===== src/rtl/alu_issue_ctrl_pkg.sv =====
// Shared definitions for the ALU issue sequencer: opcode mnemonics, FSM and
// branch-condition encodings, instruction field positions and decode payload.
package alu_issue_ctrl_pkg;

    localparam int unsigned NREG_BITS = 3;
    localparam int unsigned DATA_W    = 8;
    localparam int unsigned OPC_W     = 4;
    localparam int unsigned CF_W      = 3;
    localparam int unsigned COND_W    = 2;
    localparam int unsigned INST_W    = OPC_W + CF_W + COND_W;

    // Instruction word: [8:5] opcode, [4:2] Rd / ControlFlags, [1:0] Rm / condition
    localparam int unsigned OPC_MSB = 8;
    localparam int unsigned OPC_LSB = 5;
    localparam int unsigned RD_MSB  = 4;
    localparam int unsigned RD_LSB  = 2;
    localparam int unsigned RM_MSB  = 1;
    localparam int unsigned RM_LSB  = 0;

    localparam logic [NREG_BITS-1:0] RC_DEST_DFLT = 3'd0;

    // ALU opcodes; 4'd15 has no mnemonic and is treated as illegal
    typedef enum logic [OPC_W-1:0] {
        kRC_ADD      = 4'd0,
        kRC_SUB      = 4'd1,
        kRC_LSL      = 4'd2,
        kRC_LSR      = 4'd3,
        kRC_TRANSFER = 4'd4,
        kRC_CUSTOM   = 4'd5,
        kREG_COPY    = 4'd6,
        kADD         = 4'd7,
        kSUB         = 4'd8,
        kXOR         = 4'd9,
        kAND         = 4'd10,
        kLSL         = 4'd11,
        kLSR         = 4'd12,
        kCMP         = 4'd13,
        kBRANCH      = 4'd14
    } op_mne;

    typedef enum logic [1:0] {
        IDLE   = 2'd0,
        DECODE = 2'd1,
        EXEC   = 2'd2,
        WB     = 2'd3
    } ctrl_state_t;

    typedef enum logic [COND_W-1:0] {
        BR_AL = 2'd0,
        BR_Z  = 2'd1,
        BR_N  = 2'd2,
        BR_NZ = 2'd3
    } br_cond_t;

    typedef struct packed {
        logic writes_reg;
        logic writes_flags;
        logic is_branch;
        logic is_custom;
        logic is_illegal;
    } dec_t;

endpackage


===== src/rtl/alu_issue_ctrl_if.sv =====
// Instruction handshake, register-file, ALU and writeback/status bundle.
// master: the issue controller. slave: fetch + register file + ALU side.
interface alu_issue_ctrl_if;
    import alu_issue_ctrl_pkg::*;

    logic                 inst_valid;
    logic [INST_W-1:0]    inst;
    logic                 inst_ready;
    logic [NREG_BITS-1:0] ra_addr;
    logic [NREG_BITS-1:0] rb_addr;
    logic [DATA_W-1:0]    ra_data;
    logic [DATA_W-1:0]    rb_data;
    logic [OPC_W-1:0]     alu_op;
    logic [CF_W-1:0]      alu_cf;
    logic [DATA_W-1:0]    alu_a;
    logic [DATA_W-1:0]    alu_b;
    logic [DATA_W-1:0]    alu_out;
    logic                 alu_zero;
    logic                 alu_neg;
    logic                 wr_en;
    logic [NREG_BITS-1:0] wr_addr;
    logic [DATA_W-1:0]    wr_data;
    logic                 flag_z;
    logic                 flag_n;
    logic                 branch_taken;
    logic                 illegal;
    logic                 busy;

    modport master (
        input  inst_valid, inst, ra_data, rb_data, alu_out, alu_zero, alu_neg,
        output inst_ready, ra_addr, rb_addr, alu_op, alu_cf, alu_a, alu_b,
               wr_en, wr_addr, wr_data, flag_z, flag_n, branch_taken, illegal, busy
    );

    modport slave (
        output inst_valid, inst, ra_data, rb_data, alu_out, alu_zero, alu_neg,
        input  inst_ready, ra_addr, rb_addr, alu_op, alu_cf, alu_a, alu_b,
               wr_en, wr_addr, wr_data, flag_z, flag_n, branch_taken, illegal, busy
    );

endinterface


===== src/rtl/alu_issue_decode.sv =====
// Opcode classifier for the issue sequencer.
// Ports: opcode (in, 4b) -> dec_c (out, combinational decode flags).
module alu_issue_decode
    import alu_issue_ctrl_pkg::*;
(
    input  logic [OPC_W-1:0] opcode,
    output dec_t             dec_c
);

    always_comb begin
        dec_c = '0;
        case (opcode)
            kRC_ADD, kRC_SUB, kRC_LSL, kRC_LSR, kRC_TRANSFER, kREG_COPY,
            kADD, kSUB, kXOR, kAND, kLSL, kLSR: dec_c.writes_reg = 1'b1;
            kRC_CUSTOM: begin
                dec_c.writes_reg = 1'b1;
                dec_c.is_custom  = 1'b1;
            end
            kCMP:    dec_c.writes_flags = 1'b1;
            kBRANCH: dec_c.is_branch    = 1'b1;
            default: dec_c.is_illegal   = 1'b1;
        endcase
    end

endmodule


===== src/rtl/alu_issue_ctrl.sv =====
// Multi-cycle issue sequencer driving a combinational ALU: accepts one
// instruction per handshake, reads operands, captures the ALU result and
// performs writeback, flag update or branch resolution.
// Ports: Clk, Reset (async, active-high); bus (alu_issue_ctrl_if.master)
// carrying instruction handshake, register-file read/write, ALU operands and
// results, architectural flags and status pulses.
module alu_issue_ctrl
    import alu_issue_ctrl_pkg::*;
#(
    parameter logic [NREG_BITS-1:0] RC_DEST = RC_DEST_DFLT
) (
    input  logic               Clk,
    input  logic               Reset,
    alu_issue_ctrl_if.master   bus
);

    ctrl_state_t          state_q, state_nxt;
    logic [INST_W-1:0]    ir_q;
    logic [DATA_W-1:0]    opa_q, opb_q;
    logic [OPC_W-1:0]     alu_op_q;
    logic [CF_W-1:0]      alu_cf_q;
    logic                 wr_en_q;
    logic [NREG_BITS-1:0] wr_addr_q;
    logic [DATA_W-1:0]    wr_data_q;
    logic                 flag_z_q, flag_n_q;
    logic                 branch_q, illegal_q;
    logic                 ready_q, busy_q;
    logic                 accept_c;
    logic                 cond_c;
    dec_t                 dec_c;

    alu_issue_decode u_decode (
        .opcode (ir_q[OPC_MSB:OPC_LSB]),
        .dec_c  (dec_c)
    );

    assign accept_c = (state_q == IDLE) && bus.inst_valid;

    // Next-state logic
    always_comb begin
        state_nxt = state_q;
        case (state_q)
            IDLE:    if (accept_c) state_nxt = DECODE;
            DECODE:  state_nxt = EXEC;
            EXEC:    state_nxt = WB;
            WB:      state_nxt = IDLE;
            default: state_nxt = IDLE;
        endcase
    end

    // Branch condition, evaluated on the flags held before writeback
    always_comb begin
        cond_c = 1'b0;
        case (br_cond_t'(ir_q[RM_MSB:RM_LSB]))
            BR_AL:   cond_c = 1'b1;
            BR_Z:    cond_c = flag_z_q;
            BR_N:    cond_c = flag_n_q;
            BR_NZ:   cond_c = !flag_z_q;
            default: cond_c = 1'b0;
        endcase
    end

    // State register
    always_ff @(posedge Clk or posedge Reset) begin
        if (Reset) state_q <= IDLE;
        else       state_q <= state_nxt;
    end

    // Datapath; WB-visible outputs are loaded on the EXEC->WB edge so they
    // are valid for exactly the WB cycle.
    always_ff @(posedge Clk or posedge Reset) begin
        if (Reset) begin
            ir_q      <= '0;
            opa_q     <= '0;
            opb_q     <= '0;
            alu_op_q  <= '0;
            alu_cf_q  <= '0;
            wr_en_q   <= 1'b0;
            wr_addr_q <= '0;
            wr_data_q <= '0;
            flag_z_q  <= 1'b0;
            flag_n_q  <= 1'b0;
            branch_q  <= 1'b0;
            illegal_q <= 1'b0;
            ready_q   <= 1'b1;
            busy_q    <= 1'b0;
        end else begin
            ready_q   <= (state_nxt == IDLE);
            busy_q    <= (state_nxt != IDLE);
            wr_en_q   <= 1'b0;
            branch_q  <= 1'b0;
            illegal_q <= 1'b0;
            case (state_q)
                IDLE: if (accept_c) ir_q <= bus.inst;
                DECODE: begin
                    opa_q    <= bus.ra_data;
                    opb_q    <= bus.rb_data;
                    alu_op_q <= ir_q[OPC_MSB:OPC_LSB];
                    alu_cf_q <= ir_q[RD_MSB:RD_LSB];
                end
                EXEC: begin
                    if (dec_c.writes_reg) begin
                        wr_en_q   <= 1'b1;
                        wr_addr_q <= dec_c.is_custom ? RC_DEST : ir_q[RD_MSB:RD_LSB];
                        wr_data_q <= bus.alu_out;
                    end
                    if (dec_c.writes_flags) begin
                        flag_z_q <= bus.alu_zero;
                        flag_n_q <= bus.alu_neg;
                    end
                    if (dec_c.is_branch)  branch_q  <= cond_c;
                    if (dec_c.is_illegal) illegal_q <= 1'b1;
                end
                default: ;
            endcase
        end
    end

    assign bus.inst_ready   = ready_q;
    assign bus.busy         = busy_q;
    assign bus.ra_addr      = ir_q[RD_MSB:RD_LSB];
    assign bus.rb_addr      = {1'b0, ir_q[RM_MSB:RM_LSB]};
    assign bus.alu_op       = alu_op_q;
    assign bus.alu_cf       = alu_cf_q;
    assign bus.alu_a        = opa_q;
    assign bus.alu_b        = opb_q;
    assign bus.wr_en        = wr_en_q;
    assign bus.wr_addr      = wr_addr_q;
    assign bus.wr_data      = wr_data_q;
    assign bus.flag_z       = flag_z_q;
    assign bus.flag_n       = flag_n_q;
    assign bus.branch_taken = branch_q;
    assign bus.illegal      = illegal_q;

endmodule


===== src/flat_wrapper.sv =====
// flat-port wrapper written by rule: the top's interface ports become plain ports
module alu_issue_ctrl_flat import alu_issue_ctrl_pkg::*;
#(
    parameter logic [NREG_BITS-1:0] RC_DEST = RC_DEST_DFLT
)
  (Clk, Reset, bus_inst_valid, bus_inst, bus_ra_data, bus_rb_data, bus_alu_out, bus_alu_zero, bus_alu_neg, bus_inst_ready, bus_ra_addr, bus_rb_addr, bus_alu_op, bus_alu_cf, bus_alu_a, bus_alu_b, bus_wr_en, bus_wr_addr, bus_wr_data, bus_flag_z, bus_flag_n, bus_branch_taken, bus_illegal, bus_busy);
  alu_issue_ctrl_if bus_i ();
  input  logic Clk;
  input  logic Reset;
  input wire logic [$bits(bus_i.inst_valid)-1:0] bus_inst_valid;
  input wire logic [$bits(bus_i.inst)-1:0] bus_inst;
  input wire logic [$bits(bus_i.ra_data)-1:0] bus_ra_data;
  input wire logic [$bits(bus_i.rb_data)-1:0] bus_rb_data;
  input wire logic [$bits(bus_i.alu_out)-1:0] bus_alu_out;
  input wire logic [$bits(bus_i.alu_zero)-1:0] bus_alu_zero;
  input wire logic [$bits(bus_i.alu_neg)-1:0] bus_alu_neg;
  output wire logic [$bits(bus_i.inst_ready)-1:0] bus_inst_ready;
  output wire logic [$bits(bus_i.ra_addr)-1:0] bus_ra_addr;
  output wire logic [$bits(bus_i.rb_addr)-1:0] bus_rb_addr;
  output wire logic [$bits(bus_i.alu_op)-1:0] bus_alu_op;
  output wire logic [$bits(bus_i.alu_cf)-1:0] bus_alu_cf;
  output wire logic [$bits(bus_i.alu_a)-1:0] bus_alu_a;
  output wire logic [$bits(bus_i.alu_b)-1:0] bus_alu_b;
  output wire logic [$bits(bus_i.wr_en)-1:0] bus_wr_en;
  output wire logic [$bits(bus_i.wr_addr)-1:0] bus_wr_addr;
  output wire logic [$bits(bus_i.wr_data)-1:0] bus_wr_data;
  output wire logic [$bits(bus_i.flag_z)-1:0] bus_flag_z;
  output wire logic [$bits(bus_i.flag_n)-1:0] bus_flag_n;
  output wire logic [$bits(bus_i.branch_taken)-1:0] bus_branch_taken;
  output wire logic [$bits(bus_i.illegal)-1:0] bus_illegal;
  output wire logic [$bits(bus_i.busy)-1:0] bus_busy;
  assign bus_i.inst_valid = bus_inst_valid;
  assign bus_i.inst = bus_inst;
  assign bus_i.ra_data = bus_ra_data;
  assign bus_i.rb_data = bus_rb_data;
  assign bus_i.alu_out = bus_alu_out;
  assign bus_i.alu_zero = bus_alu_zero;
  assign bus_i.alu_neg = bus_alu_neg;
  assign bus_inst_ready = bus_i.inst_ready;
  assign bus_ra_addr = bus_i.ra_addr;
  assign bus_rb_addr = bus_i.rb_addr;
  assign bus_alu_op = bus_i.alu_op;
  assign bus_alu_cf = bus_i.alu_cf;
  assign bus_alu_a = bus_i.alu_a;
  assign bus_alu_b = bus_i.alu_b;
  assign bus_wr_en = bus_i.wr_en;
  assign bus_wr_addr = bus_i.wr_addr;
  assign bus_wr_data = bus_i.wr_data;
  assign bus_flag_z = bus_i.flag_z;
  assign bus_flag_n = bus_i.flag_n;
  assign bus_branch_taken = bus_i.branch_taken;
  assign bus_illegal = bus_i.illegal;
  assign bus_busy = bus_i.busy;
  alu_issue_ctrl #(.RC_DEST(RC_DEST)) u_core (.Clk(Clk), .Reset(Reset), .bus(bus_i));
endmodule

===== config.mk =====
export PLATFORM = asap7
export DESIGN_NAME = alu_issue_ctrl_flat
export DESIGN_NICKNAME = d
export VERILOG_FILES = /design/src/rtl/alu_issue_ctrl_pkg.sv /design/src/rtl/alu_issue_ctrl_if.sv /design/src/rtl/alu_issue_decode.sv /design/src/rtl/alu_issue_ctrl.sv /design/src/flat_wrapper.sv
export SDC_FILE = /design/constraint.sdc
export NUM_CORES = 1
export LEC_CHECK = 0
export BUFFER_PORTS_ARGS = -buffer_cell BUFx3_ASAP7_75t_R
export CORE_MARGIN = 1
export CORE_UTILIZATION = 40
export CORNER = TC
export CTS_CLUSTER_SIZE = 12
export DETAILED_ROUTE_END_ITERATION = 16
export GPL_ROUTABILITY_DRIVEN = 1
export PLACE_DENSITY = 0.7
export SLEW_MARGIN = 20
export SYNTH_ARGS = -nofsm -noshare
export SYNTH_HDL_FRONTEND = slang
export SYNTH_SLANG_ARGS = --single-unit

===== constraint.sdc =====
# times in ps, capacitances in fF
create_clock -name Clk -period 320 [get_ports Clk]
set_input_delay 64 -clock Clk [delete_from_list [all_inputs] [get_ports Clk]]
set_output_delay 64 -clock Clk [all_outputs]
set_load 2 [all_outputs]

===== asap7_excerpts/config.mk =====
# From asap7/config.mk (excerpt)
# The design's config.mk overrides what is set with ?=.
export DONT_USE_CELLS          = *x1p*_ASAP7* *xp*_ASAP7*
export DONT_USE_CELLS          += SDF* ICG*
export IO_PLACER_H             ?= M4
export IO_PLACER_V             ?= M5
export PLACE_DENSITY ?= 0.60
export MIN_ROUTING_LAYER       ?= M2
export MIN_CLK_ROUTING_LAYER   ?= M4
export MAX_ROUTING_LAYER       ?= M7

===== asap7_excerpts/tech.lef =====
# From asap7/lef/asap7_tech_1x_201209.lef (excerpt)
LAYER M1
  TYPE ROUTING ;
  DIRECTION VERTICAL ;
  PITCH 0.036 ;
  WIDTH 0.018 ;
END M1
LAYER M2
  TYPE ROUTING ;
  DIRECTION HORIZONTAL ;
  WIDTH 0.018 ;
  PITCH 0.045 0.036 ;
END M2
LAYER M3
  TYPE ROUTING ;
  DIRECTION VERTICAL ;
  PITCH 0.036 ;
  WIDTH 0.018 ;
END M3
LAYER M4
  TYPE ROUTING ;
  DIRECTION HORIZONTAL ;
  PITCH 0.048 ;
  WIDTH 0.024 ;
END M4
LAYER M5
  TYPE ROUTING ;
  DIRECTION VERTICAL ;
  PITCH 0.048 ;
  WIDTH 0.024 ;
END M5
LAYER M6
  TYPE ROUTING ;
  DIRECTION HORIZONTAL ;
  PITCH 0.064 ;
  WIDTH 0.032 ;
END M6
LAYER M7
  TYPE ROUTING ;
  DIRECTION VERTICAL ;
  PITCH 0.064 ;
  WIDTH 0.032 ;
  TYPE ROUTING ;
  DIRECTION VERTICAL ;
END M7
# From asap7/lef/asap7sc7p5t_28_R_1x_220121a.lef (excerpt)
SITE asap7sc7p5t
  CLASS CORE ;
  SIZE 0.054 BY 0.270 ;
END asap7sc7p5t

===== asap7_excerpts/setRC.tcl =====
# From asap7/setRC.tcl (excerpt)
# kohm/um and fF/um, for estimates until the routed wires are extracted.
set_layer_rc -layer M2 -resistance 4.62311E-02 -capacitance 1.84542E-01
set_layer_rc -layer M3 -resistance 3.63251E-02 -capacitance 1.53955E-01
set_layer_rc -layer M4 -resistance 2.03083E-02 -capacitance 1.89434E-01
set_layer_rc -layer M5 -resistance 1.93005E-02 -capacitance 1.71593E-01
set_layer_rc -layer M6 -resistance 1.18619E-02 -capacitance 1.76146E-01
set_layer_rc -layer M7 -resistance 1.25311E-02 -capacitance 1.47030E-01
set_wire_rc -signal -resistance 3.23151E-02 -capacitance 1.73323E-01
set_wire_rc -clock -resistance 5.13971E-02 -capacitance 1.44549E-01

===== asap7_excerpts/cells.lib =====
/* Excerpt of the cell library that the flow read, with its values unchanged. It holds, for a
   selection of cell families, the type with the most total area after synthesis of run 1. Some
   cells of the worst setup path after synthesis of run 1 are included. Delay tables are given for
   some arcs of that path. Units and nominal conditions, the same in each file, are given once.
   Other cells, attributes and tables are omitted. */
/* asap7/lib/NLDM/asap7sc7p5t_INVBUF_RVT_TT_nldm_220122.lib.gz */
library (asap7sc7p5t_INVBUF_RVT_TT_nldm_211120) {
  delay_model : table_lookup;
  capacitive_load_unit (1,ff);
  leakage_power_unit : "1pW";
  time_unit : "1ps";
  voltage_unit : "1V";
  input_threshold_pct_fall : 50;
  input_threshold_pct_rise : 50;
  nom_temperature : 25;
  nom_voltage : 0.7;
  output_threshold_pct_fall : 50;
  output_threshold_pct_rise : 50;
  slew_lower_threshold_pct_fall : 10;
  slew_lower_threshold_pct_rise : 10;
  slew_upper_threshold_pct_fall : 90;
  slew_upper_threshold_pct_rise : 90;
  operating_conditions (PVT_0P7V_25C) {
    process : 1;
    temperature : 25;
    voltage : 0.7;
  }
  lu_table_template (delay_template_7x7_x1) {
    variable_1 : input_net_transition;
    variable_2 : total_output_net_capacitance;
  }
  cell (BUFx6f_ASAP7_75t_R) {
    area : 0.1458;
    pin (Y) {
      direction : output;
      function : "A";
      max_capacitance : 184.32;
      timing () {
        related_pin : "A";
        timing_sense : positive_unate;
        timing_type : combinational;
        cell_fall (delay_template_7x7_x1) {
          index_1 ("5, 10, 20, 40, 80, 160, 320");
          index_2 ("2.88, 5.76, 11.52, 23.04, 46.08, 92.16, 184.32");
          values ( \
            "15.8558, 18.1043, 21.8641, 28.5753, 41.4033, 66.7055, 117.228", \
            "17.6858, 19.9362, 23.7036, 30.4251, 43.2495, 68.5685, 119.083", \
            "21.2604, 23.4789, 27.2467, 33.9522, 46.7578, 72.028, 122.543", \
            "27.2737, 29.6023, 33.501, 40.2615, 53.0502, 78.4474, 128.971", \
            "35.5785, 38.1133, 42.1747, 49.1103, 61.9839, 87.2891, 137.748", \
            "46.8189, 49.6562, 54.0969, 61.3466, 74.2953, 99.6163, 150.213", \
            "62.2754, 65.5446, 70.569, 78.3292, 91.6669, 116.761, 167" \
          );
        }
      }
    }
    pin (A) {
      direction : input;
      capacitance : 1.20287;
      rise_capacitance : 1.20169;
      fall_capacitance : 1.20287;
    }
  }
  cell (INVx1_ASAP7_75t_R) {
    area : 0.04374;
    leakage_power () {
      value : 51.1588;
    }
    pin (Y) {
      direction : output;
      function : "!A";
      max_capacitance : 46.08;
    }
    pin (A) {
      direction : input;
      capacitance : 0.619928;
      rise_capacitance : 0.619928;
      fall_capacitance : 0.619647;
    }
  }
  cell (INVx3_ASAP7_75t_R) {
    area : 0.0729;
    pin (Y) {
      direction : output;
      function : "!A";
      max_capacitance : 92.16;
      timing () {
        related_pin : "A";
        timing_sense : negative_unate;
        timing_type : combinational;
        cell_fall (delay_template_7x7_x1) {
          index_1 ("5, 10, 20, 40, 80, 160, 320");
          index_2 ("1.44, 2.88, 5.76, 11.52, 23.04, 46.08, 92.16");
          values ( \
            "5.02483, 6.60537, 9.76791, 16.0529, 28.5313, 53.49, 103.442", \
            "6.43062, 8.34563, 11.4836, 17.7814, 30.2874, 55.1746, 105.261", \
            "8.38607, 10.9878, 14.9703, 21.4408, 33.7908, 58.6813, 108.671", \
            "10.9016, 14.5221, 19.9901, 28.1584, 40.9919, 65.9456, 115.663", \
            "14.0775, 19.1248, 26.7309, 38.0251, 54.6368, 79.9239, 129.536", \
            "18.0532, 24.9279, 35.4328, 51.2369, 74.2073, 107.778, 158.647", \
            "22.4354, 31.8208, 46.311, 68.1924, 99.9926, 145.174, 213.178" \
          );
        }
      }
    }
    pin (A) {
      direction : input;
      capacitance : 1.76686;
      rise_capacitance : 1.76574;
      fall_capacitance : 1.76686;
    }
  }
}
/* asap7/lib/NLDM/asap7sc7p5t_OA_RVT_TT_nldm_211120.lib.gz */
library (asap7sc7p5t_OA_RVT_TT_nldm_211120) {
  cell (OA21x2_ASAP7_75t_R) {
    area : 0.10206;
    leakage_power () {
      value : 177.822;
    }
    pin (Y) {
      direction : output;
      function : "(A1 * B) + (A2 * B)";
      max_capacitance : 92.16;
    }
    pin (A1) {
      direction : input;
      capacitance : 0.554684;
      rise_capacitance : 0.547145;
      fall_capacitance : 0.554684;
    }
    pin (A2) {
      direction : input;
      capacitance : 0.584891;
      rise_capacitance : 0.583924;
      fall_capacitance : 0.584891;
    }
    pin (B) {
      direction : input;
      capacitance : 0.572654;
      rise_capacitance : 0.572654;
      fall_capacitance : 0.565111;
    }
  }
}
/* asap7/lib/NLDM/asap7sc7p5t_SEQ_RVT_TT_nldm_220123.lib */
library (asap7sc7p5t_SEQ_RVT_TT_nldm_220123) {
  cell (DFFASRHQNx1_ASAP7_75t_R) {
    area : 0.37908;
    leakage_power () {
      value : 288.555;
    }
    pin (QN) {
      direction : output;
      function : "IQN";
      max_capacitance : 46.08;
    }
    pin (CLK) {
      direction : input;
      capacitance : 0.462899;
      rise_capacitance : 0.462899;
      fall_capacitance : 0.461096;
    }
    pin (D) {
      direction : input;
      capacitance : 0.561679;
      rise_capacitance : 0.561679;
      fall_capacitance : 0.558755;
    }
    pin (RESETN) {
      direction : input;
      capacitance : 0.73979;
      rise_capacitance : 0.73979;
      fall_capacitance : 0.737324;
    }
    pin (SETN) {
      direction : input;
      capacitance : 1.07945;
      rise_capacitance : 1.07724;
      fall_capacitance : 1.07945;
    }
    ff (IQN,IQNN) {
      clear : "!SETN";
      clocked_on : "CLK";
      next_state : "!D";
      preset : "!RESETN";
    }
  }
}
/* asap7/lib/NLDM/asap7sc7p5t_SIMPLE_RVT_TT_nldm_211120.lib.gz */
library (asap7sc7p5t_SIMPLE_RVT_TT_nldm_211120) {
  lu_table_template (delay_template_7x7_x1) {
    variable_1 : input_net_transition;
    variable_2 : total_output_net_capacitance;
  }
  cell (OR3x1_ASAP7_75t_R) {
    area : 0.08748;
    pin (Y) {
      direction : output;
      function : "(A) + (B) + (C)";
      max_capacitance : 46.08;
      timing () {
        related_pin : "B";
        timing_sense : positive_unate;
        timing_type : combinational;
        cell_fall (delay_template_7x7_x1) {
          index_1 ("5, 10, 20, 40, 80, 160, 320");
          index_2 ("0.72, 1.44, 2.88, 5.76, 11.52, 23.04, 46.08");
          values ( \
            "27.4302, 31.0292, 36.947, 47.2419, 66.3424, 103.807, 178.462", \
            "28.5706, 32.1562, 38.094, 48.3869, 67.5059, 104.964, 179.622", \
            "30.9661, 34.5532, 40.4876, 50.7821, 69.9154, 107.366, 182.025", \
            "35.4464, 39.0772, 45.0603, 55.3883, 74.5117, 111.955, 186.613", \
            "42.1911, 46.0072, 52.2006, 62.8343, 82.1971, 119.682, 194.327", \
            "52.2049, 56.285, 62.7755, 73.5906, 93.0974, 131.046, 205.641", \
            "67.7803, 72.1708, 79.2073, 90.3937, 110.074, 147.822, 223.104" \
          );
        }
      }
    }
    pin (A) {
      direction : input;
      capacitance : 0.591509;
      rise_capacitance : 0.591509;
      fall_capacitance : 0.589412;
    }
    pin (B) {
      direction : input;
      capacitance : 0.553062;
      rise_capacitance : 0.541743;
      fall_capacitance : 0.553062;
    }
    pin (C) {
      direction : input;
      capacitance : 0.553348;
      rise_capacitance : 0.540973;
      fall_capacitance : 0.553348;
    }
  }
}

# Cells and area after synthesis of run 1, for the excerpt's cell types
[synth_cells_by_type] cell="DFFASRHQNx1" n=52 area_um2=19.712
[synth_cells_by_type] cell="OA21x2" n=41 area_um2=4.184
[synth_cells_by_type] cell="INVx1" n=54 area_um2=2.362
[synth_cells_by_type] cell="OR3x1" n=6 area_um2=0.525
[synth_cells_by_type] cell="BUFx6f" n=2 area_um2=0.292
[synth_cells_by_type] cell="INVx3" n=1 area_um2=0.073
[synth_cells_by_type] cell="types not in the excerpt (19)" n=79 area_um2=7.130
[synth_cells_by_type] cell="all cells" n=235 area_um2=34.278

# Slew, load and delay along the worst setup path after synthesis of run 1
# OpenSTA, ideal clock, no wires.
[synth_launch] path_type="reg-to-reg" launch_clk_at_ps=0.0
[synth_arcs] cell="DFFASRHQNx1" arc="CLK to QN" edge_in_out="rise to rise" input_transition_ps=0.0 fanout=4 load_fF=4.85 cell_delay_ps=72.9 t_out_ps=72.9
[synth_arcs] cell="INVx3" arc="A to Y" edge_in_out="rise to fall" input_transition_ps=55.7 fanout=2 load_fF=1.76 cell_delay_ps=13.1 t_out_ps=86.0
[synth_arcs] cell="BUFx6f" arc="A to Y" edge_in_out="fall to fall" input_transition_ps=15.0 fanout=10 load_fF=5.91 cell_delay_ps=21.8 t_out_ps=107.8
[synth_arcs] cell="OR3x1" arc="B to Y" edge_in_out="fall to fall" input_transition_ps=11.5 fanout=3 load_fF=1.77 cell_delay_ps=33.9 t_out_ps=141.7
[synth_arcs] cell="BUFx3" arc="A to Y" edge_in_out="fall to fall" input_transition_ps=19.3 fanout=10 load_fF=5.30 cell_delay_ps=27.1 t_out_ps=168.8
[synth_arcs] cell="OR3x1" arc="B to Y" edge_in_out="fall to fall" input_transition_ps=16.6 fanout=1 load_fF=1.25 cell_delay_ps=32.8 t_out_ps=201.6
[synth_arcs] cell="OAI21x1" arc="B to Y" edge_in_out="fall to rise" input_transition_ps=16.0 fanout=1 load_fF=0.56 cell_delay_ps=8.6 t_out_ps=210.2
[synth_path_end] arrival_ps=210.2 t_required_ps=293.1 slack_ps=82.9

==> metrics.csv, run 1 <==
stage;metric;value;unit
placement;HPWL Detailed;507;um
clock_tree;# Post-CTS Setup Buffers;0;
grt;largest net degree at the start of global routing;32;
clock_tree;Clock Latency Late Sink;58;ps
routing;final WL;658;um
clock_tree;CTS Buf Count;5;
logic_synthesis;sequential-to-total area share from yosys stat;57.5;%
routing;first drt pass iteration count;2;
sta;Slew Limit Fails;0;
clock_tree;clock slew at reported path FFs;46;ps
logic_synthesis;Compound-Gate Fraction of Synth Area;20.4;%
logic_synthesis;Syn Std Cell Area;34.3;um2
logic_synthesis;#FFs+latches synth;52;
sta;Max transition margin;69.2;%
logic_synthesis;Synth Warn #;1;
clock_tree;clk sinks;52;
sta;Least-Margin Pin Slew;98.4;ps
flow_run;max-cap check violation count;0;
routing;drt initial violations;95;
floorplanning;die area;127;um2
sta;final hold viol count;0;
floorplanning;Ports;85;
setup_path;CP Class;register to register;
cells_and_area;nets;402;
clock_tree;CTS tree;done;
power_and_ir_drop;Max VDD drop;0.00544;V
floorplanning;Initial Util;41.9;%
cells_and_area;share of post-route cells with drive strength above 1;41.9;%
sta;RSZ-0062 raised after global routing;false;
sta;Max Clk Rate;3.46;GHz
cells_and_area;Area Growth Syn to Fin;32.7;%
routing;Routed WL per cell;1.53;um
logic_synthesis;Distinct cells, synth;25;
status;outcome;finished, final reports clean;
sta;Setup TNS;0;ps
routing;DRC violations left;0;
grt;All-Layer GR Usage;6.62;%
power_and_ir_drop;Power Density;22400;nW/um2
floorplanning;Die Height;11.3;um
setup_path;CP Max Fanout;12;
setup_path;critical path launch point type;register;
grt;vias in the first global route;2380;
routing;Routed Antenna Nets;0;
grt;global-route wire length before repair;1.07;mm
sta;Fin Hold WS;13.6;ps
clock_tree;CTS Hold Bufs;0;
placement;gpl congestion;0.544;
routing;Via density;5.46;
floorplanning;Die Wd;11.3;um
placement;PortBufs;83;
clock_tree;Root Driver;BUFx2;
clock_tree;H-tree Lvls;2;
setup_path;Worst EP required;361;ps
setup_path;CP endpoint kind;register;
sta;final setup fails;0;
worst_hold_path;Worst Hold Class;primary input to asynchronous set/reset pin;
floorplanning;Row Count;33;
grt;gr ovfl total;0;
sta;crit path time final;289;ps
cells_and_area;ANT cells;0;
power_and_ir_drop;P_leak;31.3;nW
logic_synthesis;Post-Syn Instances;235;
sta;post-route clock period utilization;90.2;%
sta;Clock Skews;6.20;ps
logic_synthesis;largest family of logic cells by synthesized area;compound AO/OA/AOI/OAI gates;
clock_tree;clk buf depth;2;
setup_path;WP data arrival;329;ps
logic_synthesis;xor and xnor area share after synthesis;0.936;%
logic_synthesis;adder-cell area share of the yosys netlist;0;%
clock_tree;post-CTS resize count;0;
setup_path;reg2reg setup slack;31;ps
logic_synthesis;post-synthesis average cell area;0.146;um2
routing;DR vias;2352;
floorplanning;core region area;81.8;um2
logic_synthesis;simple-gate share of the synthesized area;9.36;%
## state kept, by name (all words and copies together) (netlist names), 2 cells and up
signal / cells
u_core.bus.alu_a: 8
u_core.bus.alu_b: 8
u_core.bus.alu_cf: 3
u_core.bus.wr_addr: 3
u_core.ir_q: 9
u_core.state_q: 2
u_core.bus.alu_op: 4
u_core.bus.wr_data: 8
## cell usage after synthesis
master	number	share of area [%]
OR3x1	6	1.5
DFFASRHQNx1	52	58
BUFx4f	1	0.34
BUFx6f	2	0.85
OAI21x1	3	1.0
INVx3	1	0.21
AOI21x1	2	0.68
AND3x1	1	0.26
INVx1	54	6.9
AND4x1	1	0.30
OA21x2	41	12
BUFx2	13	2.8
AO21x1	22	5.6
BUFx3	2	0.51
OR4x1	1	0.30
XOR2x2	2	0.94
NOR2x1	4	1.0
NAND2x1	12	3.1
TIELOx1	1	0.13
OR2x2	9	2.3
AND2x2	1	0.26
TIEHIx1	1	0.13
OA211x2	1	0.34
OR5x1	1	0.34
AOI211x1	1	0.51
## report_power, final
part           switching [mW]  internal [mW]  leakage (nW)  total, mW
sequential             0.0528          0.330          9.65      0.383
combinational           0.255          0.290          20.9      0.545
clock                  0.0586         0.0335         0.793     0.0921
## logic make-up (layout without fill, tap and decap cells)
group | after synthesis | in the layout
xor gates and xnor gates | 2 | 2
other | 2 | 53
AOI/OAI and AO/OA | 70 | 70
and+or+nand+nor | 36 | 36
DFF | 52 | 52
buffers and inverters | 73 | 152
## area by class of cell
class | count | area, um2
Fill cell | 466 | 36.3
Multi-Input combinational cell | 108 | 10.5
Tap cell | 66 | 1.92
Sequential cell | 52 | 19.7
Clock buffer | 7 | 0.642
Clock inverter | 1 | 0.0729
Timing Repair Buffer | 89 | 7.84
Inverter | 55 | 2.45
Tie cell | 53 | 2.32
## critical path, stage by stage, from the launching register on
cell         delay, ps
DFFASRHQNx1         83
AOI211x1            27
OR3x1               60
INVx1               64
OA21x2              38
## path summary, 6_finish.rpt
| path | from | end | depth (start not counted) |
|---|---|---|---|
| worst max-delay path | u_core.ir_q[6] | u_core.bus.wr_data[1] | 4 |
| worst min-delay path | Reset | u_core.bus.alu_b[3] | 2 |
| worst max register to register | u_core.ir_q[6] | u_core.bus.wr_data[1] | 4 |
| worst min register to register | u_core.bus.wr_addr[2] | u_core.bus.wr_addr[2] | 1 |
| max in group asynchronous | Reset | u_core.ir_q[7] | 3 |
| min in group Clk | bus_rb_data[4] | u_core.bus.alu_b[4] | 2 |
## cell usage in the layout (no fill, tap or decap), drive strengths merged
master / count
BUF: 96
INV: 56
DFFASRHQN: 52
TIEHI: 52
OA21: 41
AO21: 22
NAND2: 12
OR2: 9
OR3: 6
NOR2: 4
OAI21: 3
AOI21: 2
XOR2: 2
OR5: 1
AOI211: 1
AND4: 1
AND3: 1
AND2: 1
OR4: 1
OA211: 1
TIELO: 1
## through the flow
step	util, %	setup WS (ps)	area, um2	instances	power, mW
6_report	55.6	31.4	45.5	431	1.02
2_1_floorplan	-	56.2	36.5	286	0.796
3_5_place_dp	54.7	40.6	44.8	423	0.941
3_3_place_gp	54.7	45.7	44.8	423	0.935
4_1_cts	55.6	31.7	45.5	431	1.03
5_1_grt	55.6	18.2	45.5	431	1.06
## per-layer routing
metal / vias up / track usage, % / routed length, um
M5: 0 / 3.18 / 53
M6: 0 / 0 / 0
M3: 135 / 13.5 / 317
M1: 920 / - / -
M7: - / 0 / 0
M2: 1238 / 13.5 / 234
M4: 59 / 2.36 / 53
No activity file was read; power rests on OpenSTA's default activity.
==> inputs of run 2 (changes only) <==
CORE_UTILIZATION = 46   (was 40)
PLACE_DENSITY = 0.78   (was 0.7)
==> run 2 against run 1 <==
Compared with the run above: via count down 0.85%; clock power shrank 0.8%; die area fell by 11%; register-to-register slack worse by 9 ps; largest cell class unchanged; largest power group unchanged.
==> metrics.csv, run 2 (synthesis gave the netlist of run 1 again) <==
stage;metric;value;unit;change
placement;gpl congestion;0.503;;was 0.544
setup_path;FF-to-FF End;u_core.bus.wr_data[7];;was u_core.bus.wr_data[1]
grt;largest net degree at the start of global routing;23;;was 32
cells_and_area;Non-Filler Instances;428;;was 431
cells_and_area;ANT cells;0;;unchanged
power_and_ir_drop;Sw Ratio;36.0;%;about the same
sta;Max transition margin;70.0;%;was 69.2%
clock_tree;CTS tree;done;;unchanged
sta;crit path time final;298;ps;was 289 ps
floorplanning;core region area;71.9;um2;was 81.8 um2
setup_path;WP data arrival;341;ps;was 329 ps
setup_path;reg2reg setup slack;22;ps;was 31 ps
cells_and_area;largest register by flop count;u_core.ir_q;;unchanged
floorplanning;Die Height;10.6;um;was 11.3 um
placement;HPWL Detailed;500;um;was 507 um
setup_path;R2R depth;4;;unchanged
routing;DR WL M3;290;um;was 317 um
grt;gr ovfl total;0;;unchanged
sta;Clock Skews;5.96;ps;was 6.20 ps
routing;first drt pass iteration count;2;;unchanged
grt;All-Layer GR Usage;7.11;%;was 6.62%
sta;RSZ-0062 raised after global routing;false;;unchanged
setup_path;delay of the slowest critical-path stage;88;ps;was 83 ps
routing;drt initial violations;16;;was 95
clock_tree;H-tree Lvls;2;;unchanged
power_and_ir_drop;NetSw;0.367;mW;about the same
floorplanning;Initial Util;47.7;%;was 41.9%
clock_tree;# Post-CTS Setup Buffers;0;;unchanged
sta;post-route clock period utilization;93.0;%;was 90.2%
grt;global-route wire length before repair;1.03;mm;was 1.07 mm
cells_and_area;commonest non-fill, non-tap cell in the layout;BUFx3;;unchanged
floorplanning;Ports;85;;unchanged
cells_and_area;design area;45.4;um2;was 45.5 um2
setup_path;crit-path cells;INVx3 > OR3x1 > INVx1 > OA21x2;;was AOI211x1 > OR3x1 > INVx1 > OA21x2
power_and_ir_drop;part of the power in registers;37.7;%;was 37.5%
clock_tree;Clock Latency Late Sink;58;ps;about the same
sta;Max Clk Rate;3.36;GHz;was 3.46 GHz
setup_path;CP Max Fanout;15;;was 12
placement;PortBufs;83;;unchanged
grt;grt M4 use;3.50;%;was 2.36%
power_and_ir_drop;clock power share;9.0;%;about the same
status;outcome;finished, final reports clean;;unchanged
power_and_ir_drop;Internal;0.651;mW;was 0.653 mW
cells_and_area;share of post-route cells with drive strength above 1;42.1;%;was 41.9%
cells_and_area;nets;403;;was 402
setup_path;Bufs and invs on worst path;2;;was 1
sta;Setup TNS;0;ps;unchanged
routing;Routed WL per cell;1.48;um;was 1.53 um
grt;M2 Use GR;15.4;%;was 13.5%
flow_run;max-cap check violation count;0;;unchanged
setup_path;CP Class;register to register;;unchanged
clock_tree;clk buf depth;2;;unchanged
grt;GR Util M3;13.5;%;about the same
placement;placed cell areas;44.7;um2;was 44.8 um2
clock_tree;clock slew at reported path FFs;47;ps;was 46 ps
cells_and_area;max reg flops;9;;unchanged
setup_path;critical path launch point type;register;;unchanged
clock_tree;CTS Buf Count;5;;unchanged
floorplanning;Row Count;31;;was 33
floorplanning;die area;113;um2;was 127 um2
clock_tree;clk sinks;52;;unchanged
sta;final hold viol count;0;;unchanged
routing;M2 WL;228;um;was 234 um
clock_tree;Root Driver;BUFx2;;unchanged
power_and_ir_drop;combinational power share;53.3;%;was 53.4%
routing;DR vias;2332;;was 2,352
cells_and_area;highest-count cells in the layout ignoring fill and taps;BUFx3, INVx1, DFFASRHQNx1, TIEHIx1, OA21x2;;unchanged
cells_and_area;Area Growth Syn to Fin;32.6;%;was 32.7%
routing;DRC violations left;0;;unchanged
power_and_ir_drop;Final Total Pwr;1.02;mW;about the same
sta;Slew Limit Fails;0;;unchanged
setup_path;CP endpoint kind;register;;unchanged
routing;M4 routed WL;79;um;was 53 um
sta;Least-Margin Pin Slew;95.9;ps;was 98.4 ps
routing;Routed Antenna Nets;0;;unchanged
routing;Via density;5.45;;was 5.46
setup_path;Worst R2R Start;u_core.state_q[0];;was u_core.ir_q[6]
setup_path;Worst EP required;364;ps;was 361 ps
power_and_ir_drop;P_leak;31.4;nW;was 31.3 nW
clock_tree;post-CTS resize count;0;;unchanged
setup_path;family with the most delay on the worst path;buffers and inverters;;was flip-flops
placement;placed cell count;420;;was 423
power_and_ir_drop;Power Density;22400;nW/um2;about the same
floorplanning;Die Wd;10.6;um;was 11.3 um
sta;final setup fails;0;;unchanged
power_and_ir_drop;Max VDD drop;0.00497;V;was 0.00544 V
setup_path;critical path's slowest cell;DFFASRHQNx1;;unchanged
worst_hold_path;Worst Hold Class;primary input to asynchronous set/reset pin;;unchanged
grt;vias in the first global route;2283;;was 2,380
grt;GR peak layer;M2;;unchanged
routing;final WL;634;um;was 658 um
clock_tree;CTS Hold Bufs;0;;unchanged
==> run 2: cell types whose count changed in the layout (fill, tap and decap cells not counted) <==
cell    change
BUFx2       -1
BUFx8       +1
INVx5       +1
BUFx10      -1
BUFx3       +1
==> run 2: worst max-delay path by stage <==
stage | end | cells past startpoint | start
after floorplan | u_core.bus.inst_ready | 1 | Reset
after global placement | u_core.bus.wr_data[6] | 4 | u_core.state_q[0]
after detailed placement | u_core.bus.wr_data[5] | 4 | u_core.state_q[0]
after CTS | u_core.bus.wr_data[5] | 4 | u_core.state_q[0]
after global routing | u_core.bus.wr_data[2] | 4 | u_core.state_q[0]
final | u_core.bus.wr_data[7] | 4 | u_core.state_q[0]
==> run 2: layout make-up <==
cell class	count	area, um2
fillers	388	26.4
flip-flops and latches	52	19.7
multi-input cells	108	10.5
repair buffers	90	7.93
inverters	55	2.45
tie cells	53	2.32
well taps	62	1.81
clock buffers	6	0.539
clock inverters	2	0.175
==> run 2: metal layers <==
metal | share of wire [%] | vias to the layer above
M1 | - | 922
M2 | 36 | 1219
M3 | 46 | 145
M4 | 12 | 46
M5 | 5.7 | 0
M6 | 0 | 0
M7 | 0 | -
==> run 2: power groups by stage <==
stage	Clock, mW	Combinational (mW)	Sequential (mW)
floorplan	0	0.411	0.385
global placement	0	0.542	0.392
detailed placement	0	0.547	0.393
CTS	0.0930	0.549	0.385
global route	0.0974	0.573	0.390
finish	0.0914	0.543	0.384
==> run 2: worst register-to-register path, stage by stage, from the launching register on <==
cell and delay (ps):
DFFASRHQNx1 88, INVx3 30, OR3x1 63, INVx1 65, OA21x2 39
==> run 2: through the flow <==
stage / hold slack (ps) / worst slack (ps) / util, %
floorplan: 54.8 / 56.2 / -
global placement: 57.8 / 33.9 / 62.2
detailed placement: 57.1 / 28.6 / 62.2
CTS: 3.94 / 21.6 / 63.2
global route: 3.99 / 8.85 / 63.2
finish: 5.05 / 22.4 / 63.2
==> inputs of run 3 (changes only) <==
ABC_AREA = 1   (was unset)
PLACE_DENSITY = 0.77   (was 0.78)
==> run 3 against run 2 <==
Compared with the run above: die area up 4.1%; combinational power about the same; maximum frequency up 19%; worst hold slack better by 11 ps.
==> metrics.csv, run 3 <==
stage;metric;value;unit;change
power_and_ir_drop;Final Total Pwr;1.01;mW;was 1.02 mW
cells_and_area;Final Util;62.1;%;was 63.2%
routing;M4 routed WL;50;um;was 79 um
logic_synthesis;most area-consuming cells after synthesis;DFFASRHQNx1, NOR2x1, AO21x1, NAND2x1, INVx1;;was DFFASRHQNx1, OA21x2, INVx1, AO21x1, NAND2x1
placement;PortBufs;83;;unchanged
clock_tree;# Post-CTS Setup Buffers;0;;unchanged
sta;crit path time final;249;ps;was 298 ps
worst_hold_path;Worst Hold Class;primary input to register;;was primary input to asynchronous set/reset pin
routing;DR top layer;M5;;unchanged
setup_path;Worst Setup SP;u_core.ir_q[2];;was u_core.state_q[0]
placement;worst slack, placed;92.0;ps;was 28.6 ps
routing;DR vias;2429;;was 2,332
clock_tree;Clock Latency Late Sink;57;ps;was 58 ps
setup_path;WP data arrival;185;ps;was 341 ps
placement;HPWL Detailed;494;um;was 500 um
logic_synthesis;simple-gate share of the synthesized area;20.8;%;was 9.36%
sta;final hold viol count;0;;unchanged
clock_tree;CTS tree;done;;unchanged
logic_synthesis;#FFs+latches synth;52;;unchanged
sta;Slew Limit Fails;0;;unchanged
routing;final WL;629;um;was 634 um
cells_and_area;Multi-input gate area;12.5;um2;was 10.5 um2
logic_synthesis;top cells by count, synth;INVx1, DFFASRHQNx1, NOR2x1;;was INVx1, DFFASRHQNx1, OA21x2
setup_path;Worst EP required;256;ps;was 364 ps
floorplanning;Row Count;32;;was 31
sta;Clock Skews;6.44;ps;was 5.96 ps
floorplanning;die area;118;um2;was 113 um2
sta;final setup fails;0;;unchanged
setup_path;delay of the slowest critical-path stage;82;ps;was 88 ps
floorplanning;Die Wd;10.8;um;was 10.6 um
logic_synthesis;xor and xnor area share after synthesis;0;%;was 0.936%
worst_hold_path;Hold Startpoint;bus_rb_data[4];;
logic_synthesis;sequential-to-total area share from yosys stat;54.7;%;was 57.5%
placement;placed cell count;443;;was 420
grt;vias in the first global route;2344;;was 2,283
cells_and_area;max reg flops;9;;unchanged
routing;DR WL M3;295;um;was 290 um
cells_and_area;Area Growth Syn to Fin;31.0;%;was 32.6%
sta;RSZ-0062 raised after global routing;false;;unchanged
logic_synthesis;Distinct cells, synth;20;;was 25
cells_and_area;nets;424;;was 403
setup_path;crit-path cells;INVx1 > BUFx3;;was INVx3 > OR3x1 > INVx1 > OA21x2
floorplanning;core region area;76.0;um2;was 71.9 um2
placement;placed cell areas;46.5;um2;was 44.7 um2
logic_synthesis;adder-cell area share of the yosys netlist;0;%;unchanged
status;outcome;finished, final reports clean;;unchanged
routing;first drt pass iteration count;2;;unchanged
routing;Via density;5.39;;was 5.45
sta;Max transition margin;56.5;%;was 70.0%
clock_tree;clk buf depth;2;;unchanged
routing;Routed Antenna Nets;0;;unchanged
power_and_ir_drop;Power Density;21500;nW/um2;was 22,400 nW/um2
routing;DRC violations left;0;;unchanged
cells_and_area;ANT cells;0;;unchanged
sta;Least-Margin Pin Slew;139;ps;was 95.9 ps
logic_synthesis;largest family of logic cells by synthesized area;simple AND/OR/NAND/NOR gates;;was compound AO/OA/AOI/OAI gates
cells_and_area;Non-Filler Instances;451;;was 428
sta;Max Clk Rate;4.01;GHz;was 3.36 GHz
grt;largest net degree at the start of global routing;33;;was 23
logic_synthesis;async set or reset register ratio after synthesis;100;%;unchanged
cells_and_area;Filler cells;437;;was 388
logic_synthesis;Top FF cell, synth;DFFASRHQNx1;;unchanged
routing;drt initial violations;27;;was 16
setup_path;Worst R2R Start;u_core.ir_q[7];;was u_core.state_q[0]
setup_path;CP endpoint kind;output pin;;was register
logic_synthesis;Syn Std Cell Area;36.0;um2;was 34.3 um2
routing;Routed WL per cell;1.39;um;was 1.48 um
routing;M2 WL;244;um;was 228 um
clock_tree;clock slew at reported path FFs;46;ps;was 47 ps
clock_tree;CTS Hold Bufs;0;;unchanged
grt;gr ovfl total;0;;unchanged
clock_tree;Root Driver;BUFx2;;unchanged
sta;Setup TNS;0;ps;unchanged
clock_tree;post-CTS resize count;0;;unchanged
setup_path;critical path launch point type;register;;unchanged
logic_synthesis;Compound-Gate Fraction of Synth Area;13.8;%;was 20.4%
clock_tree;CTS Buf Count;5;;unchanged
clock_tree;H-tree Lvls;2;;unchanged
sta;final worst slack;70.9;ps;was 22.4 ps
clock_tree;clk sinks;52;;unchanged
cells_and_area;share of post-route cells with drive strength above 1;26.6;%;was 42.1%
cells_and_area;design area;47.2;um2;was 45.4 um2
setup_path;critical path's slowest cell;DFFASRHQNx1;;unchanged
sta;post-route clock period utilization;77.8;%;was 93.0%
floorplanning;Die Height;10.8;um;was 10.6 um
cells_and_area;highest-count cells in the layout ignoring fill and taps;BUFx3, INVx1, DFFASRHQNx1, TIEHIx1, NOR2x1;;was BUFx3, INVx1, DFFASRHQNx1, TIEHIx1, OA21x2
logic_synthesis;largest area contributor in the netlist;DFFASRHQNx1;;unchanged
logic_synthesis;top cell type's share of synthesized area;54.7;%;was 57.5%
logic_synthesis;Synth Warn #;1;;unchanged
grt;global-route wire length before repair;1.05;mm;was 1.03 mm
floorplanning;Initial Util;47.4;%;was 47.7%
logic_synthesis;Post-Syn Instances;256;;was 235
cells_and_area;commonest non-fill, non-tap cell in the layout;BUFx3;;unchanged
power_and_ir_drop;P_leak;29.6;nW;was 31.4 nW
cells_and_area;largest register by flop count;u_core.ir_q;;unchanged
floorplanning;Ports;85;;unchanged
logic_synthesis;most frequent cell after synthesis;INVx1;;unchanged
setup_path;CP Class;register to output pin;;was register to register
power_and_ir_drop;Max VDD drop;0.00516;V;was 0.00497 V
flow_run;max-cap check violation count;0;;unchanged
sta;Fin Hold WS;15.6;ps;was 5.05 ps
placement;gpl congestion;0.492;;was 0.503
logic_synthesis;post-synthesis average cell area;0.141;um2;was 0.146 um2
cells_and_area;Storage cell area;19.7;um2;unchanged
grt;All-Layer GR Usage;6.76;%;was 7.11%
setup_path;CP Max Fanout;3;;was 15
run 3: critical path, delay by kind of cell (launching register included):
| family | cells | cell delay, ps |
|---|---|---|
| flip-flops | 1 | 82 |
| buffers and inverters | 2 | 45 |
run 3: worst paths after layout:
| path | endpoint | slack [ps] | cells past startpoint |
|---|---|---|---|
| max | bus_ra_addr[0] | 71 | 2 |
| min | u_core.bus.alu_b[4] | 16 | 2 |
| max reg2reg | u_core.bus.wr_data[5] | 84 | 4 |
| min reg2reg | u_core.bus.wr_data[3] | 64 | 3 |
| max in group asynchronous | u_core.ir_q[4] | 202 | 3 |
| min in group asynchronous | u_core.bus.alu_b[1] | 27 | 2 |
run 3: kinds of logic (layout without fill, tap and decap cells):
group,after synthesis,after routing
other,2,53
flip-flops,52,52
AO/OA/AOI/OAI,51,51
AND/OR/NAND/NOR,81,81
buffers and inverters,70,150
run 3: cell type report:
type	count	share of cell area, %
clock inverters	1	0.154
repair buffers	87	16.2
well taps	64	3.95
multi-input cells	132	26.4
flip-flops and latches	52	41.8
inverters	55	5.19
clock buffers	7	1.36
tie cells	53	4.91
run 3: report_power, final:
group	total (mW)	leakage [nW]	switching [mW]	internal [mW]
combinational	0.540	20.0	0.298	0.242
clock	0.0920	0.793	0.0585	0.0335
sequential	0.381	8.83	0.0657	0.315
total	1.01	29.6	0.423	0.591
run 3: per-layer routing:
metal | global-route usage [%] | vias up
M1 | - | 957
M2 | 14.6 | 1307
M3 | 13.0 | 121
M4 | 2.57 | 44
M5 | 3.23 | 0
M6 | 0 | 0
M7 | 0 | -
